### src/rtl/bcm_row_shifter.sv
// bcm_row_shifter
// Reads one row pair (top and bottom bank) from the frame RAM, one column at a
// time. For each pixel it picks the colour bit for the current BCM plane and
// shifts it onto the panel data lines. A panel shift clock runs alongside the
// data, and done pulses once the last column has been clocked.
//
// Ports:
//   clk, n_rst        - clock, asynchronous active-low reset
//   start             - one-cycle shift request (ignored unless idle)
//   mux_val           - row-pair index, latched at start
//   current_bcm_bit   - colour bit plane to display, latched at start
//   rd_addr           - frame RAM address {row, col}, shared by both banks
//   rd_data_top/bot   - pixel {R,G,B} from each bank, one-cycle read latency
//   rgb1, rgb2        - {R,G,B} panel data for top / bottom half
//   panel_clk         - panel shift clock (data sampled on its rising edge)
//   busy              - shift in progress (PRIME through last HI)
//   done              - one-cycle pulse after the final column
//
// Build option: define LED_SHIFT_REVERSE_EN to fetch columns from
// MATRIX_WIDTH-1 down to 0 instead of 0 up to MATRIX_WIDTH-1.
module bcm_row_shifter #(
  parameter int unsigned MATRIX_WIDTH  = 64,
  parameter int unsigned MATRIX_HEIGHT = 32,
  parameter int unsigned DATA_WIDTH    = 8,
  parameter int unsigned MUX_LENGTH    = 4,
  parameter int unsigned COL_BITS      = 6
) (
  input  logic                           clk,
  input  logic                           n_rst,
  input  logic                           start,
  input  logic [MUX_LENGTH-1:0]          mux_val,
  input  logic [DATA_WIDTH-1:0]          current_bcm_bit,
  output logic [MUX_LENGTH+COL_BITS-1:0] rd_addr,
  input  logic [3*DATA_WIDTH-1:0]        rd_data_top,
  input  logic [3*DATA_WIDTH-1:0]        rd_data_bot,
  output logic [2:0]                     rgb1,
  output logic [2:0]                     rgb2,
  output logic                           panel_clk,
  output logic                           busy,
  output logic                           done
);

  if ((MATRIX_HEIGHT / 2) != (1 << MUX_LENGTH)) begin : g_bad_height
    $error("MATRIX_HEIGHT/2 must equal 2**MUX_LENGTH");
  end
  if (MATRIX_WIDTH > (1 << COL_BITS)) begin : g_bad_width
    $error("MATRIX_WIDTH does not fit in COL_BITS");
  end

  typedef enum logic [2:0] {
    S_IDLE,
    S_PRIME,
    S_WAIT,
    S_LO,
    S_HI,
    S_DONE
  } state_e;

  localparam logic [COL_BITS-1:0] COL_LAST = COL_BITS'(MATRIX_WIDTH - 1);

`ifdef LED_SHIFT_REVERSE_EN
  localparam logic [COL_BITS-1:0] FC_FIRST = COL_LAST;

  function automatic logic [COL_BITS-1:0] fc_step(input logic [COL_BITS-1:0] fc);
    return (fc == '0) ? COL_LAST : fc - COL_BITS'(1);
  endfunction
`else
  localparam logic [COL_BITS-1:0] FC_FIRST = '0;

  function automatic logic [COL_BITS-1:0] fc_step(input logic [COL_BITS-1:0] fc);
    return (fc == COL_LAST) ? '0 : fc + COL_BITS'(1);
  endfunction
`endif

  // Out-of-range bit indices fall through the loop and yield all zeros.
  function automatic logic [2:0] sel_bits(input logic [3*DATA_WIDTH-1:0] d,
                                          input logic [DATA_WIDTH-1:0]   b);
    logic [2:0] r;
    r = '0;
    for (int unsigned i = 0; i < DATA_WIDTH; i++) begin
      if (b == DATA_WIDTH'(i)) begin
        r = {d[2*DATA_WIDTH+i], d[DATA_WIDTH+i], d[i]};
      end
    end
    return r;
  endfunction

  state_e                  state_q, state_d;
  logic [MUX_LENGTH-1:0]   row_q,   row_d;
  logic [DATA_WIDTH-1:0]   bit_q,   bit_d;
  logic [COL_BITS-1:0]     fc_q,    fc_d;
  // Counts displayed columns independently of fetch order so the last-column
  // test is identical in both builds.
  logic [COL_BITS-1:0]     cnt_q,   cnt_d;
  logic [2:0]              rgb1_q,  rgb1_d;
  logic [2:0]              rgb2_q,  rgb2_d;

  always_ff @(posedge clk or negedge n_rst) begin
    if (!n_rst) begin
      state_q <= S_IDLE;
      row_q   <= '0;
      bit_q   <= '0;
      fc_q    <= '0;
      cnt_q   <= '0;
      rgb1_q  <= '0;
      rgb2_q  <= '0;
    end else begin
      state_q <= state_d;
      row_q   <= row_d;
      bit_q   <= bit_d;
      fc_q    <= fc_d;
      cnt_q   <= cnt_d;
      rgb1_q  <= rgb1_d;
      rgb2_q  <= rgb2_d;
    end
  end

  always_comb begin
    state_d = state_q;
    row_d   = row_q;
    bit_d   = bit_q;
    fc_d    = fc_q;
    cnt_d   = cnt_q;
    rgb1_d  = rgb1_q;
    rgb2_d  = rgb2_q;
    case (state_q)
      S_IDLE: begin
        if (start) begin
          row_d   = mux_val;
          bit_d   = current_bcm_bit;
          fc_d    = FC_FIRST;
          cnt_d   = '0;
          state_d = S_PRIME;
        end
      end
      S_PRIME: state_d = S_WAIT;
      S_WAIT: begin
        rgb1_d  = sel_bits(rd_data_top, bit_q);
        rgb2_d  = sel_bits(rd_data_bot, bit_q);
        fc_d    = fc_step(fc_q);
        state_d = S_LO;
      end
      S_LO: state_d = S_HI;
      S_HI: begin
        if (cnt_q == COL_LAST) begin
          // Data held through this HI; cleared so it reads 0 during DONE.
          rgb1_d  = '0;
          rgb2_d  = '0;
          state_d = S_DONE;
        end else begin
          rgb1_d  = sel_bits(rd_data_top, bit_q);
          rgb2_d  = sel_bits(rd_data_bot, bit_q);
          fc_d    = fc_step(fc_q);
          cnt_d   = cnt_q + COL_BITS'(1);
          state_d = S_LO;
        end
      end
      S_DONE:  state_d = S_IDLE;
      default: state_d = S_IDLE;
    endcase
  end

  assign rd_addr   = {row_q, fc_q};
  assign rgb1      = rgb1_q;
  assign rgb2      = rgb2_q;
  assign panel_clk = (state_q == S_HI);
  assign busy      = (state_q == S_PRIME) || (state_q == S_WAIT) ||
                     (state_q == S_LO)    || (state_q == S_HI);
  assign done      = (state_q == S_DONE);

endmodule

### config.mk
export PLATFORM = ihp-sg13g2
export DESIGN_NAME = bcm_row_shifter
export DESIGN_NICKNAME = d
export VERILOG_FILES = /design/src/rtl/bcm_row_shifter.sv
export SDC_FILE = /design/constraint.sdc
export NUM_CORES = 1
export LEC_CHECK = 0
export ABC_AREA = 1
export BUFFER_PORTS_ARGS = -buffer_cell sg13g2_buf_1
export CAP_MARGIN = 20
export CELL_PAD_IN_SITES_DETAIL_PLACEMENT = 1
export CELL_PAD_IN_SITES_GLOBAL_PLACEMENT = 2
export CORE_AREA = 30 30 127 149
export DETAILED_ROUTE_END_ITERATION = 6
export DIE_AREA = 0 0 157 179
export GPL_TIMING_DRIVEN = 0
export PLACE_DENSITY_LB_ADDON = 0.1
export SYNTH_ARGS = -nofsm -noshare
export SYNTH_HDL_FRONTEND = slang
export SYNTH_SLANG_ARGS = --single-unit
### constraint.sdc
create_clock -name clk -period 2 [get_ports clk]
set_input_delay 0.5 -clock clk [delete_from_list [all_inputs] [get_ports clk]]
set_output_delay 0.5 -clock clk [all_outputs]
set_load 0.005 [all_outputs]
### ihp-sg13g2_excerpts/config.mk
# Excerpt of ihp-sg13g2/config.mk
# A value set with ?= is a default, which the design's own settings replace.
export DONT_USE_CELLS += \
sg13g2_lgcp_1 \
sg13g2_sighold \
sg13g2_slgcp_1 \
sg13g2_dfrbp_2
export IO_PLACER_V ?= Metal2
export IO_PLACER_H ?= Metal3
export CORE_MARGIN ?= 17.5
export PLACE_DENSITY ?= 0.65
export MIN_ROUTING_LAYER    ?= Metal2
export MAX_ROUTING_LAYER    ?= Metal5
### ihp-sg13g2_excerpts/tech.lef
# Excerpt of ihp-sg13g2/lef/sg13g2_tech.lef
LAYER Metal2
  TYPE ROUTING ;
  DIRECTION VERTICAL ;
  PITCH 0.48 ;
  WIDTH 0.20 ;
END Metal2
LAYER Metal3
  TYPE ROUTING ;
  DIRECTION HORIZONTAL ;
  PITCH 0.42 ;
  WIDTH 0.20 ;
END Metal3
LAYER Metal4
  TYPE ROUTING ;
  DIRECTION VERTICAL ;
  PITCH 0.48 ;
  WIDTH 0.20 ;
END Metal4
LAYER Metal5
  TYPE ROUTING ;
  DIRECTION HORIZONTAL ;
  PITCH 0.42 ;
  WIDTH 0.20 ;
END Metal5
# Excerpt of ihp-sg13g2/lef/sg13g2_stdcell.lef
SITE CoreSite
  CLASS CORE ;
  SIZE 0.48 BY 3.78 ;
END CoreSite
### ihp-sg13g2_excerpts/setRC.tcl
# Excerpt of ihp-sg13g2/setRC.tcl
# Resistance in kohm and capacitance in pF, per um of wire. Final timing uses extracted values instead.
set_layer_rc -layer Metal2 -resistance 2.53519E-03 -capacitance 1.69121E-04
set_layer_rc -layer Metal3 -resistance 1.54329E-03 -capacitance 1.82832E-04
set_layer_rc -layer Metal4 -resistance 6.31424E-04 -capacitance 1.66454E-04
set_layer_rc -layer Metal5 -resistance 6.84051E-04 -capacitance 8.57431E-05
set_wire_rc -signal -resistance 2.07259E-03 -capacitance 1.73072E-04
set_wire_rc -clock -resistance 2.48603E-03 -capacitance 1.44812E-04
### ihp-sg13g2_excerpts/cells.lib
/* An excerpt, not the whole library; the values are those that the flow read. Cells: for some kinds
   of gate, the type with the most instances after synthesis of run 1. Some cells of the worst setup
   path after layout of run 1 are included. Delay tables are given for some arcs of that path.
   Further tables are examples, with their first few index points only. Other cells, attributes and
   tables are omitted. */
/* ihp-sg13g2/lib/sg13g2_stdcell_typ_1p20V_25C.lib */
library (sg13g2_stdcell_typ_1p20V_25C) {
  delay_model : table_lookup;
  capacitive_load_unit (1,pf);
  leakage_power_unit : "1pW";
  time_unit : "1ns";
  voltage_unit : "1V";
  nom_temperature : 25;
  nom_voltage : 1.2;
  operating_conditions (sg13g2_stdcell_typ_1p20V_25C) {
    process : 1;
    temperature : 25;
    voltage : 1.2;
  }
  power_lut_template (POWER_7x7ds1) {
    variable_1 : input_transition_time;
    variable_2 : total_output_net_capacitance;
  }
  lu_table_template (TIMING_DELAY_7x7ds1) {
    variable_1 : input_net_transition;
    variable_2 : total_output_net_capacitance;
  }
  power_lut_template (passive_POWER_7x1ds1) {
    variable_1 : input_transition_time;
  }
  cell (sg13g2_dfrbpq_1) {
    area : 48.9888;
    cell_leakage_power : 510.516;
    pin (Q) {
      direction : "output";
      function : "IQ";
    }
    pin (CLK) {
      direction : "input";
      capacitance : 0.00276968;
      internal_power () {
        rise_power (passive_POWER_7x1ds1) {
          index_1 ("0.0186, 0.0966");
          values ( \
            "0.0110468, 0.0106605" \
          );
        }
      }
    }
    pin (D) {
      direction : "input";
      capacitance : 0.00141962;
    }
    pin (RESET_B) {
      direction : "input";
      capacitance : 0.00508666;
    }
    ff (IQ,IQN) {
      clear : "RESET_B'";
      clocked_on : "CLK";
      next_state : "D";
    }
  }
  cell (sg13g2_inv_1) {
    area : 5.4432;
    cell_leakage_power : 63.0032;
    pin (Y) {
      direction : "output";
      function : "!(A)";
    }
    pin (A) {
      direction : "input";
      capacitance : 0.00286745;
    }
  }
  cell (sg13g2_nand2_1) {
    area : 7.2576;
    cell_leakage_power : 81.2456;
    pin (Y) {
      direction : "output";
      function : "!(A*B)";
      timing () {
        related_pin : "A";
        timing_sense : negative_unate;
        timing_type : combinational;
        cell_rise (TIMING_DELAY_7x7ds1) {
          index_1 ("0.0186, 0.0966, 0.174, 0.3294, 0.6408, 1.263, 2.5074");
          index_2 ("0.001, 0.0234, 0.039, 0.0648, 0.108, 0.18, 0.3");
          values ( \
            "0.022718, 0.0868603, 0.130096, 0.20142, 0.320847, 0.520133, 0.85146", \
            "0.0437056, 0.129513, 0.174291, 0.246105, 0.365471, 0.565524, 0.89649", \
            "0.0541793, 0.163308, 0.213434, 0.287968, 0.407899, 0.606988, 0.938816", \
            "0.0673349, 0.215685, 0.278617, 0.36541, 0.493274, 0.695091, 1.0268", \
            "0.0822709, 0.29173, 0.37664, 0.49014, 0.644312, 0.865312, 1.20561", \
            "0.0964593, 0.388683, 0.511224, 0.665425, 0.871485, 1.1448, 1.53076", \
            "0.10454, 0.507495, 0.681373, 0.905076, 1.19194, 1.56387, 2.05647" \
          );
        }
      }
      internal_power () {
        related_pin : "B";
        rise_power (POWER_7x7ds1) {
          index_1 ("0.0186, 0.0966");
          index_2 ("0.001, 0.0234, 0.039");
          values ( \
            "0.00191815, 0.00206323, 0.00203896", \
            "0.00176814, 0.00192937, 0.00193448" \
          );
        }
      }
    }
    pin (A) {
      direction : "input";
      capacitance : 0.00288593;
    }
    pin (B) {
      direction : "input";
      capacitance : 0.00297812;
    }
  }
  cell (sg13g2_nor2_1) {
    area : 7.2576;
    cell_leakage_power : 82.9235;
    pin (Y) {
      direction : "output";
      function : "!(A+B)";
    }
    pin (A) {
      direction : "input";
      capacitance : 0.00304068;
    }
    pin (B) {
      direction : "input";
      capacitance : 0.00291906;
    }
  }
  cell (sg13g2_nor2_2) {
    area : 10.8864;
    pin (Y) {
      direction : "output";
      function : "!(A+B)";
      timing () {
        related_pin : "B";
        timing_sense : negative_unate;
        timing_type : combinational;
        cell_rise (TIMING_DELAY_7x7ds1) {
          index_1 ("0.0186, 0.0966, 0.174, 0.3294, 0.6408, 1.263, 2.5074");
          index_2 ("0.001, 0.0234, 0.039, 0.0648, 0.108, 0.18, 0.3");
          values ( \
            "0.0310609, 0.0993172, 0.144975, 0.219761, 0.344584, 0.552478, 0.899323", \
            "0.0515849, 0.133242, 0.179925, 0.255235, 0.380412, 0.588677, 0.935714", \
            "0.062146, 0.161613, 0.212425, 0.289809, 0.415365, 0.623506, 0.970105", \
            "0.0767924, 0.204997, 0.266687, 0.354271, 0.486423, 0.696637, 1.04305", \
            "0.0960221, 0.26652, 0.346924, 0.456857, 0.612191, 0.839146, 1.19266", \
            "0.121341, 0.34647, 0.454533, 0.599503, 0.797765, 1.07213, 1.46405", \
            "0.153764, 0.45101, 0.594452, 0.790402, 1.05603, 1.41106, 1.90204" \
          );
        }
      }
    }
    pin (A) {
      direction : "input";
      capacitance : 0.00580332;
    }
    pin (B) {
      direction : "input";
      capacitance : 0.00560432;
    }
  }
}
Yosys cells after proc, flatten, opt, wreduce, memory -nomap -nowiden

Cells that the tools add are included.

Memories kept: 0
Output and inout port bits: 19
Input port bits: 63
Logic and storage cells: 65
Memory bits (writable): 0
Bits in latches: 0
Bits in registers: 33
Memory bits (read-only): 0

Equal/unequal tests: 16
Bitwise logic cells: 0
$mul: 0
Divide/modulo/power cells: 0
$add $sub $neg: 2
Muxes and demuxes: 29
$lt $le $gt $ge: 0
Reductions and logical operators: 11
Shift-type cells: 0

Operators with widths:

| kind                  | count |
|---|---|
| $mux W3               | 20 |
| $eq A8 B3 Y1 const B  | 4 |
| $mux W6               | 4 |
| $pmux W6 S3           | 1 |
| $eq A8 B2 Y1 const B  | 2 |
| $pmux W3 S5           | 1 |
| $add A6 B1 Y6 const B | 2 |
| $eq A6 B6 Y1 const B  | 2 |
| $pmux W3 S2           | 2 |
| $pmux W6 S2           | 1 |
| $eq A8 B1 Y1 const B  | 1 |
| $logic_not A8 Y1      | 1 |
| $eq A3 B2 Y1 const B  | 2 |
| $eq A3 B3 Y1 const B  | 2 |
| $reduce_and A3 Y1     | 2 |
| $ne A2 B2 Y1 const B  | 2 |
| $reduce_bool A2 Y1    | 2 |
| $eq A3 B1 Y1 const B  | 1 |
| $logic_not A3 Y1      | 1 |
| $logic_or A1 B1 Y1    | 3 |
| $reduce_bool A3 Y1    | 1 |
| $reduce_and A2 Y1     | 1 |

Logic depth before layout (Yosys ltp)

Gate-level depths: netlist of run 1.

Depth in word-level cells: 11
Mapped depth: 10
Mapped depth without buffers: 10

Least setup slack after synthesis of run 1

No wires, ideal clock.

Path type: flip-flop to output port
Start: reg state_q[1]
End: out busy
Slack: 0.859 ns
Path buffers: 0
Stages on the path, launching flop included: 8
Data arrival time: 0.641 ns
Path through: dfrbpq_1 -> nor2_1 -> inv_1 -> nor2_2 -> inv_1 -> nand2_1 -> inv_1 -> nand2_1

Elaborated cells on any way between the ends: 7
Classes of those cells: eq/ne: 4; reduce/logical: 3

RTL lines:

| item                     | line | RTL |
|---|---|---|
| start: declaration       | 88   | `state_e state_q, state_d;` |
| start signal: assignment | 108  | `state_q <= state_d;` |
| $eq A3 B3 Y1             | -    |  |
| net panel_clk            | 38   | `output logic panel_clk,` |
| $logic_or A1 B1 Y1       | 168  | `(state_q == S_LO) \|\| (state_q == S_HI);` |
| end: declaration         | 39   | `output logic busy,` |

The timed path passes the listed nets, and every way through them passes these cells.

Worst setup path in the final report of run 1

Start: reg state_q[1]
End: out busy

Cells in the longest elaborated chain, start to end: 4
Elaborated cells on any way between the ends: 7
Classes of those cells: eq/ne: 4; reduce/logical: 3

Ends and longest elaborated chain:

| item                                         | line | RTL |
|---|---|---|
| $eq A3 B1 Y1 or $eq A3 B2 Y1 (tied branches) | 167  | `assign busy = (state_q == S_PRIME) \|\| (state_q == S_WAIT) \|\|` |
| $logic_or A1 B1 Y1 (2 in a row)              | 167  |  |
| $logic_or A1 B1 Y1 (*)                       | 168  |  |

Every way passes the cells marked *; elsewhere a longest branch is shown, timed or not.

The excerpt's cells in the synthesized netlist of run 1

Instances and area:

| cell                          | count | total area (µm²) |
|---|---|---|
| nand2_1                       | 65    | 471.7 |
| dfrbpq_1                      | 33    | 1616.6 |
| nor2_1                        | 27    | 196.0 |
| inv_1                         | 15    | 81.6 |
| nor2_2                        | 3     | 32.7 |
| types not in the excerpt (15) | 109   | 1181.1 |
| all cells                     | 252   | 3579.7 |

Worst setup path after layout of run 1, arc by arc

Extracted parasitics: loads include the wires, and delays are computed at the effective capacitance, not at the whole load.

Path type: flip-flop to output port
Launch clock arrival: 0.2238 ns

Arc by arc:

| cell     | arc      | edge in and out | wire delay to the input (ns) | slew at the input (ns) | load capacitance (pF) | cell delay (ns) | output arrival (ns) |
|---|---|---|---|---|---|---|---|
| dfrbpq_1 | CLK -> Q | rise -> fall    | 0.0000                       | 0.0415                 | 0.0226                | 0.2179          | 0.4417 |
| nor2_1   | B -> Y   | fall -> rise    | 0.0003                       | 0.0765                 | 0.0034                | 0.0676          | 0.5096 |
| inv_1    | A -> Y   | rise -> fall    | 0.0000                       | 0.0565                 | 0.0128                | 0.0637          | 0.5733 |
| nor2_2   | B -> Y   | fall -> rise    | 0.0001                       | 0.0517                 | 0.0345                | 0.1461          | 0.7194 |
| inv_1    | A -> Y   | rise -> fall    | 0.0002                       | 0.1566                 | 0.0079                | 0.0778          | 0.7974 |
| nand2_1  | A -> Y   | fall -> rise    | 0.0000                       | 0.0541                 | 0.0076                | 0.0542          | 0.8516 |
| inv_1    | A -> Y   | rise -> fall    | 0.0001                       | 0.0595                 | 0.0324                | 0.1166          | 0.9682 |
| nand2_1  | A -> Y   | fall -> rise    | 0.0002                       | 0.1075                 | 0.0028                | 0.0525          | 1.0208 |
| buf_1    | A -> X   | rise -> rise    | 0.0000                       | 0.0396                 | 0.0088                | 0.0815          | 1.1024 |

Data arrival time: 1.1025 ns
Required time: 1.5000 ns
Slack: 0.3975 ns

==> run metrics, run 1 <==
Num CTS Buffers=9; final-stage net count=~420; RSZ-0062 raised after global routing=no; Syn-to-layout area delta=24.2%; post-synth top area share=45.2%; detailed-route via count=1955; I/O pin total=82; final WL=just over 10000 um; post-route ant nets=0; proportion of layout cells with a drive suffix above 1=7.42%; die width=157 um; Routed wire per std cell=28.5 um; Synth Instances=252; Initial Util=31.7%; clock transition at the registers of the reported paths=0.04 ns; fmax=624 MHz; gp weighted congestion=between 0.5 and 0.6; initial antenna violation count=0; Worst Max-Slew Pin Slew=0.281 ns; Main synth FF type=dfrbpq_1; status=completed; first-pass detailed-route iteration total=4; 1st-iter DRT viols=45; crit path cell chain=nor2_1, inv_1, nor2_2, inv_1, nand2_1, inv_1, nand2_1, buf_1; Avg Inst Size Synth=14.2 um^2; Max IR drop VDD=~4.3 mV; max cap viols=0; worst skew pair latency=0.22 ns; DRC viols=0; Synth Register Bits=33; gr ovfl total=0; Syn. warnings=1; Tightest Hold Check Type=reg2reg; CP Max Fanout=7; Commonest cells post-synth=65 x nand2_1, 54 x nand3_1, 33 x dfrbpq_1, 27 x nor2_1, 15 x inv_1; H-tree Lvls=3; clock skew=approximately 0.0034 ns; die area=28100 um^2; Post-Syn Nets=315; Syn Std Cell Area=3580 um^2; CP required=1.50 ns; crit path launch type=flip-flop; kind of critical path=reg2out; hold buffer count at cts=0; setup ws final=0.397 ns; most common cell in the netlist=nand2_1; largest stage delay on the critical path=0.22 ns; most frequent cell on the critical path=inv_1; n_diodes=0; static leakage=between 0.4 and 0.5 uW; Worst Setup End Kind=primary output; Crit path arrival time=1.10 ns; final hold violation count=0; Tmin final=1.60 ns; Yosys top cell by area=dfrbpq_1; hpwl dp=8790 um; # setup viols final=0; vias in the first global route=2254; setup slack at placement=~0.38 ns; num rows=31; Synth cell types=20; Die Height=about 180 um; pins over their slew limit=0; global-route wire length before repair=15600 um; root buf cell=buf_4; Total GRT Usage=5.23%; Longest Clk Path Bufs=2; largest net degree at the start of global routing=9; Vias/cell=5.37; PostCTS Resize Cnt=0; core area=around 11000 um^2; Clock Sinks=33; Port Buffers=between 80 and 90; n_taps=0; sequential share of the synthesized area=45.2%; Final period util=80.1%; Slew HR=88.8%; CTS tree=built; pwr dens=538 nW/um^2; Final TNS setup=0 ns; postcts setup bufs=0; slowest CP cell=dfrbpq_1; pins over their fanout limit=0; synth top area cells=dfrbpq_1 45%, nand3_1 14%, nand2_1 13%
## cell type report
cell class                      count  area, um^2
Buffer                             10         161
Clock buffer                        9         131
Clock inverter                      7        38.1
Fill cell                         875        6860
Inverter                           17        96.2
Multi-Input combinational cell    192        1710
Sequential cell                    33        1620
Timing Repair Buffer               96         697
## critical path, delay by kind of cell, from the launching register on
kind          cells  cell delay [ns]
flops             1             0.22
buf+inv           4             0.34
simple gates      4             0.32
## state kept, by name, indices dropped and copies added, names as in the netlist
name     flops
fc_q         6
cnt_q        6
rgb1         3
bit_q        8
rgb2         3
row_q        4
state_q      3
## where the power goes
group          total, uW  internal (uW)  switching, uW
clock network        344            175            169
logic                725            303            422
registers           1320           1220           97.4
## placed cells by master (no fill, tap or decap), drive strengths merged
cell / n
a22oi: 2
nand2: 69
mux2: 10
nand4: 1
buf: 115
inv: 24
nor2b: 5
nand3: 54
or2: 1
nor3: 8
o21ai: 5
nor2: 30
a21oi: 7
dfrbpq: 33
## cell families (layout without fill, tap and decap cells)
kind of cell / count (synthesis) / count (layout) / share of synthesized area, %
mux: 10 / 10 / 5.07
compound gates: 14 / 14 / 3.65
buf+inv: 27 / 139 / 7.20
simple gates: 168 / 168 / 38.9
flops: 33 / 33 / 45.2
## final timing paths
kind | slack [ns] | start | cells after the start | endpoint
setup / recovery | 0.40 | state_q[1] | 8 | busy
hold / removal | 0.29 | rgb1[1] | 2 | rgb1[1]
setup reg to reg | 0.58 | bit_q[6] | 11 | rgb1[0]
hold reg to reg | 0.29 | rgb1[1] | 2 | rgb1[1]
max in group asynchronous | 1.01 | n_rst | 3 | bit_q[7]
min in group asynchronous | 0.64 | n_rst | 2 | state_q[0]
## through the flow
step                power (uW)  cell area [um^2]  utilization [%]  cells  hold slack [ns]
finish                    2390              4450             39.3    364            0.291
global route              2570              4450             39.3    364            0.315
CTS                       2440              4450             39.3    364            0.298
detailed placement        2080              4280             37.8    348            0.284
global placement          2030              4170             36.9    333            0.281
floorplan                 1780              3580                -    252            0.270
## routing by layer
layer	global-route usage, %	wire length [um]	vias to the layer above
Metal2	12.8	5590	866
Metal4	0.131	81	0
Metal5	0	0	-
Metal3	8.44	4700	6
Metal1	-	-	1083
No activity file was read; power rests on OpenSTA's default activity.
==> run 2: changes to the inputs <==
--- a/config.mk
+++ b/config.mk
@@ -10,9 +10,9 @@
 export CAP_MARGIN = 20
 export CELL_PAD_IN_SITES_DETAIL_PLACEMENT = 1
 export CELL_PAD_IN_SITES_GLOBAL_PLACEMENT = 2
-export CORE_AREA = 30 30 127 149
+export CORE_AREA = 30 30 137 161
 export DETAILED_ROUTE_END_ITERATION = 6
-export DIE_AREA = 0 0 157 179
+export DIE_AREA = 0 0 167 191
 export GPL_TIMING_DRIVEN = 0
 export PLACE_DENSITY_LB_ADDON = 0.1
 export SYNTH_ARGS = -nofsm -noshare
==> constraint.sdc (replaced) <==
create_clock -name clk -period 1.3 [get_ports clk]
set_input_delay 0.325 -clock clk [delete_from_list [all_inputs] [get_ports clk]]
set_output_delay 0.325 -clock clk [all_outputs]
set_load 0.005 [all_outputs]
==> run 2 against run 1 <==
Against the previous run:
- wire length increased by 4.7%
- largest power group unchanged
- largest cell class unchanged
- clock-buffer cell count unchanged
- first-iteration DRC count increased by 42%
- utilization decreased by 5.6 points
==> run metrics, run 2 (same netlist as run 1, synthesis figures left out) <==
status=completed; num rows=34; # setup viols final=0; Initial Util=a little over a quarter; Worst Setup End Kind=primary output; Flop pwr share=54.0%; Clk pwr share=between 10% and 20%; kind of critical path=reg2out; Placed Cells incl. Taps=348; largest net degree at the start of global routing=9; Total GRT Usage=4.76%; CP Max Fanout=4; Tightest Hold Check Type=in2reg; die width=approximately 170 um; Logic pwr share=between 30% and 40%; worst skew pair latency=0.22 ns; gr ovfl total=0; CTS tree=built; pins over their fanout limit=0; proportion of layout cells with a drive suffix above 1=between 10 and 15%; FF-to-FF Start=bit_q[4]; Tmin final=1.22 ns; Longest Clk Path Bufs=2; register with the most flip-flops=bit_q; die area=31900 um^2; WL Metal2=5660 um; max reg flops=8; Port Buffers=81; commonest cells after routing, fill and taps aside=98 x buf_1, 63 x nand2_1, 54 x nand3_1; root buf cell=buf_4; DRC viols=0; post-route ant nets=0; 1st-iter DRT viols=64; worst hold slack=0.284 ns; vias in the first global route=~2300; n_taps=0; Metal4 WL post-DR=6 um; first-pass detailed-route iteration total=4; Final period util=between 90 and 100%; Max IR drop VDD=8.41 mV; Area after DPL=4280 um^2; Die Height=191 um; final hold violation count=0; detailed-route via count=1972; R2R cell count=11; Clock Sinks=33; WHS Path Cells=3; gp weighted congestion=0.539; Metal3 routed WL=5200 um; Worst R2R Setup Slack=0.12 ns; Syn-to-layout area delta=28.9%; setup slack at placement=-0.137 ns; setup ws final=0.0794 ns; r2r endpoint=rgb2[0]; biggest regs=bit_q x8, cnt_q x6, fc_q x6; Psw=~1100 uW; Crit path arrival time=~0.9 ns; commonest non-fill, non-tap cell in the layout=buf_1; H-tree Lvls=3; initial antenna violation count=0; Slew HR=90.6%; Vias/cell=5.26; crit path launch type=flip-flop; n_diodes=0; Hold Path Sink=bit_q[2]; non-filler instance count after layout=375; static leakage=between 0.5 and 0.6 uW; final-stage net count=433; hold wc startpoint=current_bcm_bit[2]; hpwl dp=~9000 um; crit path from=state_q[1]; global-route wire length before repair=16300 um; clock skew=around 0.0062 ns; I/O pin total=82; Power Internal=2690 uW; final WL=10900 um; CP required=0.98 ns; pwr dens=819 nW/um^2; max cap viols=0; hold buffer count at cts=0; clock transition at the registers of the reported paths=0.04 ns; fin area=around 4600 um^2; core area=13700 um^2; fmax=819 MHz; Routed wire per std cell=29.0 um; Worst Max-Slew Pin Slew=0.235 ns; pins over their slew limit=0; Num CTS Buffers=9; Sw Share=28.9%
## run 2: timing repair
item / in CTS / in global routing
endpoints found under the setup margin: 13 / 19
pin swaps: 3 / 6
setup buffers: 6 / 5
gates resized for setup: 9 / 17
## run 2: how the worst max path moves through the flow
| stage | end | slack, ns | cells past startpoint |
|---|---|---|---|
| detailed placement | row_q[1] | -0.14 | 7 |
| finish | busy | 0.08 | 6 |
| CTS | rgb1[0] | 0.004 | 9 |
| floorplan | fc_q[1] | 0.31 | 9 |
| global route | busy | -0.02 | 6 |
| global placement | bit_q[2] | -0.13 | 1 |
## run 2: area by class of cell
class	count	area (um^2)
flip-flops and latches	33	1620
fillers	1081	9080
clock buffers	9	131
repair buffers	107	836
plain buffers	10	161
inverters	17	102
clock inverters	7	38.1
multi-input cells	192	1720
## run 2: power by group through the flow
stage          logic, uW  registers [uW]  clock network [uW]
6_report            1200            2040                 538
5_1_grt             1380            2080                 614
4_1_cts             1210            2040                 564
3_5_place_dp        1160            2050                   0
3_3_place_gp        1110            2050                   0
2_1_floorplan        721            2020                   0
## run 2: routing by layer
metal	track usage [%]	share of wire, %
Metal5	0	0
Metal2	11.2	52
Metal3	8.17	48
Metal4	0	0.055
## run 2: worst max-delay path, cell delays in order (launching register included)
cell      delay [ns]
dfrbpq_2        0.21
buf_1           0.08
nand3_1         0.13
nand2_1         0.10
inv_2           0.04
nand2_1         0.03
buf_2           0.08
## run 2: metrics by stage
step           utilization (%)  setup TNS, ns  total power (uW)
4_1_cts                   33.0              0              3810
2_1_floorplan                -              0              2740
5_1_grt                   33.7        -0.0242              4070
3_5_place_dp              31.2          -1.35              3210
3_3_place_gp              30.4          -3.94              3150
6_report                  33.7              0              3780
==> run 3: changes to the inputs <==
--- a/config.mk
+++ b/config.mk
@@ -5,14 +5,13 @@
 export SDC_FILE = /design/constraint.sdc
 export NUM_CORES = 1
 export LEC_CHECK = 0
-export ABC_AREA = 1
-export BUFFER_PORTS_ARGS = -buffer_cell sg13g2_buf_1
+export BUFFER_PORTS_ARGS = -buffer_cell sg13g2_buf_2
 export CAP_MARGIN = 20
 export CELL_PAD_IN_SITES_DETAIL_PLACEMENT = 1
 export CELL_PAD_IN_SITES_GLOBAL_PLACEMENT = 2
-export CORE_AREA = 30 30 137 161
+export CORE_AREA = 30 30 132 155
 export DETAILED_ROUTE_END_ITERATION = 6
-export DIE_AREA = 0 0 167 191
+export DIE_AREA = 0 0 162 185
 export GPL_TIMING_DRIVEN = 0
 export PLACE_DENSITY_LB_ADDON = 0.1
 export SYNTH_ARGS = -nofsm -noshare
==> run 3 against run 2 <==
Against the previous run:
- clock power grew 2%
- critical path type unchanged
- synthesized area rose by 2.0%
- sequential share of layout area fell by 1.3 points
- largest cell class unchanged
- non-clock buffer count is 3 higher
- via count fell by 7.3%
- setup slack better by 0.0025 ns
- register-to-register slack is essentially flat
- die area is 6.0% lower
==> run metrics, run 3 <==
1st-iter DRT viols=77; final-stage net count=374; Total GRT Usage=4.79%; Port Buffers=81; post-synth top area share=between 40 and 50%; Syn Std Cell Area=3650 um^2; Worst R2R Setup Slack=0.11 ns; global-route wire length before repair=around 15000 um; post-route ant nets=0; biggest regs=bit_q x8, cnt_q x6, fc_q x6; Slew HR=87.4%; crit path from=state_q[2]; fmax=821 MHz; Clk pwr share=roughly an eighth; Area after DPL=4500 um^2; max cap viols=0; Power Internal=3190 uW; Logic pwr share=43.0%; proportion of layout cells with a drive suffix above 1=between 30% and 40%; n_taps=0; synth top area cells=dfrbpq_1 44%, mux2_1 13%, mux4_1 6.3%; H-tree Lvls=3; Crit path arrival time=between 0.8 and 0.9 ns; worst hold slack=0.287 ns; most frequent cell on the critical path=buf_4; Worst Max-Slew Pin Slew=0.317 ns; Yosys top cell by area=dfrbpq_1; detailed-route via count=1828; status=completed; core area=12700 um^2; sequential share of the synthesized area=approximately 44%; Commonest cells post-synth=33 x dfrbpq_1, 26 x mux2_1, 12 x o21ai_1, 11 x inv_1, 11 x nor2b_1; pwr dens=about 940 nW/um^2; crit path launch type=flip-flop; largest net degree at the start of global routing=9; final WL=10400 um; Synth cell types=33; Syn. warnings=1; hpwl dp=between 8000 and 9000 um; Tmin final=1.22 ns; pins over their fanout limit=0; kind of critical path=reg2out; hold wc startpoint=rgb2[0]; gr ovfl total=0; Clock Sinks=33; first-pass detailed-route iteration total=4; n_diodes=0; Post-Syn Nets=258; Syn-to-layout area delta=30.8%; Num CTS Buffers=9; DRC viols=0; Synth Instances=195; Main synth FF type=dfrbpq_1; Die Height=185 um; Final period util=93.7%; die area=~30000 um^2; initial antenna violation count=0; final hold violation count=0; static leakage=around 0.49 uW; die width=162 um; Routed wire per std cell=33.1 um; Tightest Hold Check Type=reg2reg; simple-gate portion of the synthesized area=17.4%; Initial Util=between 20% and 30%; clock skew=roughly 0.0075 ns; CP Max Fanout=8; hold buffer count at cts=0; XOR/XNOR Fraction of Synth Area=between 1 and 1.5%; root buf cell=buf_4; commonest cells after routing, fill and taps aside=91 x buf_2, 31 x dfrbpq_1, 26 x mux2_1; num rows=33; R2R cell count=7; CP required=0.98 ns; CTS tree=built; I/O pin total=82; Longest Clk Path Bufs=2; RSZ-0062 raised after global routing=no; crit path cell chain=buf_4, buf_4, and2_1, buf_4, buf_2; Avg Inst Size Synth=18.7 um^2; clock transition at the registers of the reported paths=around 0.04 ns; worst skew pair latency=0.22 ns; # setup viols final=0; largest stage delay on the critical path=0.19 ns; Synth Register Bits=33; slowest CP cell=dfrbpq_1; max reg flops=8; Sw Share=28.8%; gp weighted congestion=approximately 0.59; most common cell in the netlist=dfrbpq_1; vias in the first global route=just over 2000; post-synthesis mux area share=a little under a fifth; Worst Setup End Kind=primary output; register with the most flip-flops=bit_q; Final TNS setup=0 ns; Psw=1290 uW; FF-to-FF Start=bit_q[0]; Vias/cell=5.78; pins over their slew limit=0; fin area=4780 um^2; Max IR drop VDD=5.69 mV; Flop pwr share=between 40% and 50%; post-layout power=4480 uW; commonest non-fill, non-tap cell in the layout=buf_2; Compound-Gate Fraction of Synth Area=11.3%; largest family of logic cells by synthesized area=multiplexers; setup slack at placement=-0.290 ns; WHS Path Cells=2; setup ws final=slightly above 0.08 ns
run 3: final timing paths:
path / endpoint
max: panel_clk
min in group asynchronous: bit_q[2]
max reg2reg: rgb2[1]
min: rgb2[0]
max in group asynchronous: fc_q[5]
min reg2reg: rgb2[0]
run 3: cell families after synthesis:
group                     after synthesis
and+or+nand+nor                        62
AOI/OAI and AO/OA                      39
DFF                                    33
muxes                                  32
buffers and inverters                  26
xor gates and xnor gates                3
run 3: worst max-delay path: cells and delay by family, from the launching register on:
family | cells | cell delay [ns]
DFF | 1 | 0.19
and+or+nand+nor | 1 | 0.09
buffers and inverters | 4 | 0.38
run 3: routing by layer:
metal	wire (um)	up-vias	global-route usage (%)
Metal5	0	-	0
Metal4	46	0	0
Metal3	4530	13	7.36
Metal2	5880	838	12.3
Metal1	-	977	-
run 3: what timing repair did:
action | 4_1_cts | 5_1_grt
endpoints found under the hold margin | 0 | 0
endpoints found under the setup margin | 16 | 9
setup buffers | 5 | 3
gates resized for setup | 8 | 7
pin swaps | 2 | 0
run 3: per-stage QoR:
step	utilization, %	std cells
global placement	34.6	276
finish	37.7	316
detailed placement	35.5	292
floorplan	-	195
CTS	37.2	313
global route	37.7	316
run 3: power by group through the flow:
stage | combinational [uW] | sequential (uW) | clock [uW]
5_1_grt | 2140 | 2040 | 613
4_1_cts | 1890 | 2030 | 570
2_1_floorplan | 1230 | 2000 | 0
6_report | 1930 | 2010 | 548
3_5_place_dp | 1830 | 2040 | 0
3_3_place_gp | 1760 | 2040 | 0
run 3: layout make-up:
type | count | area, um^2
Buffer | 15 | 191
Clock buffer | 9 | 131
Clock inverter | 7 | 38.1
Fill cell | 921 | 7910
Inverter | 11 | 59.9
Multi-Input combinational cell | 136 | 1790
Sequential cell | 33 | 1620
Timing Repair Buffer | 105 | 947
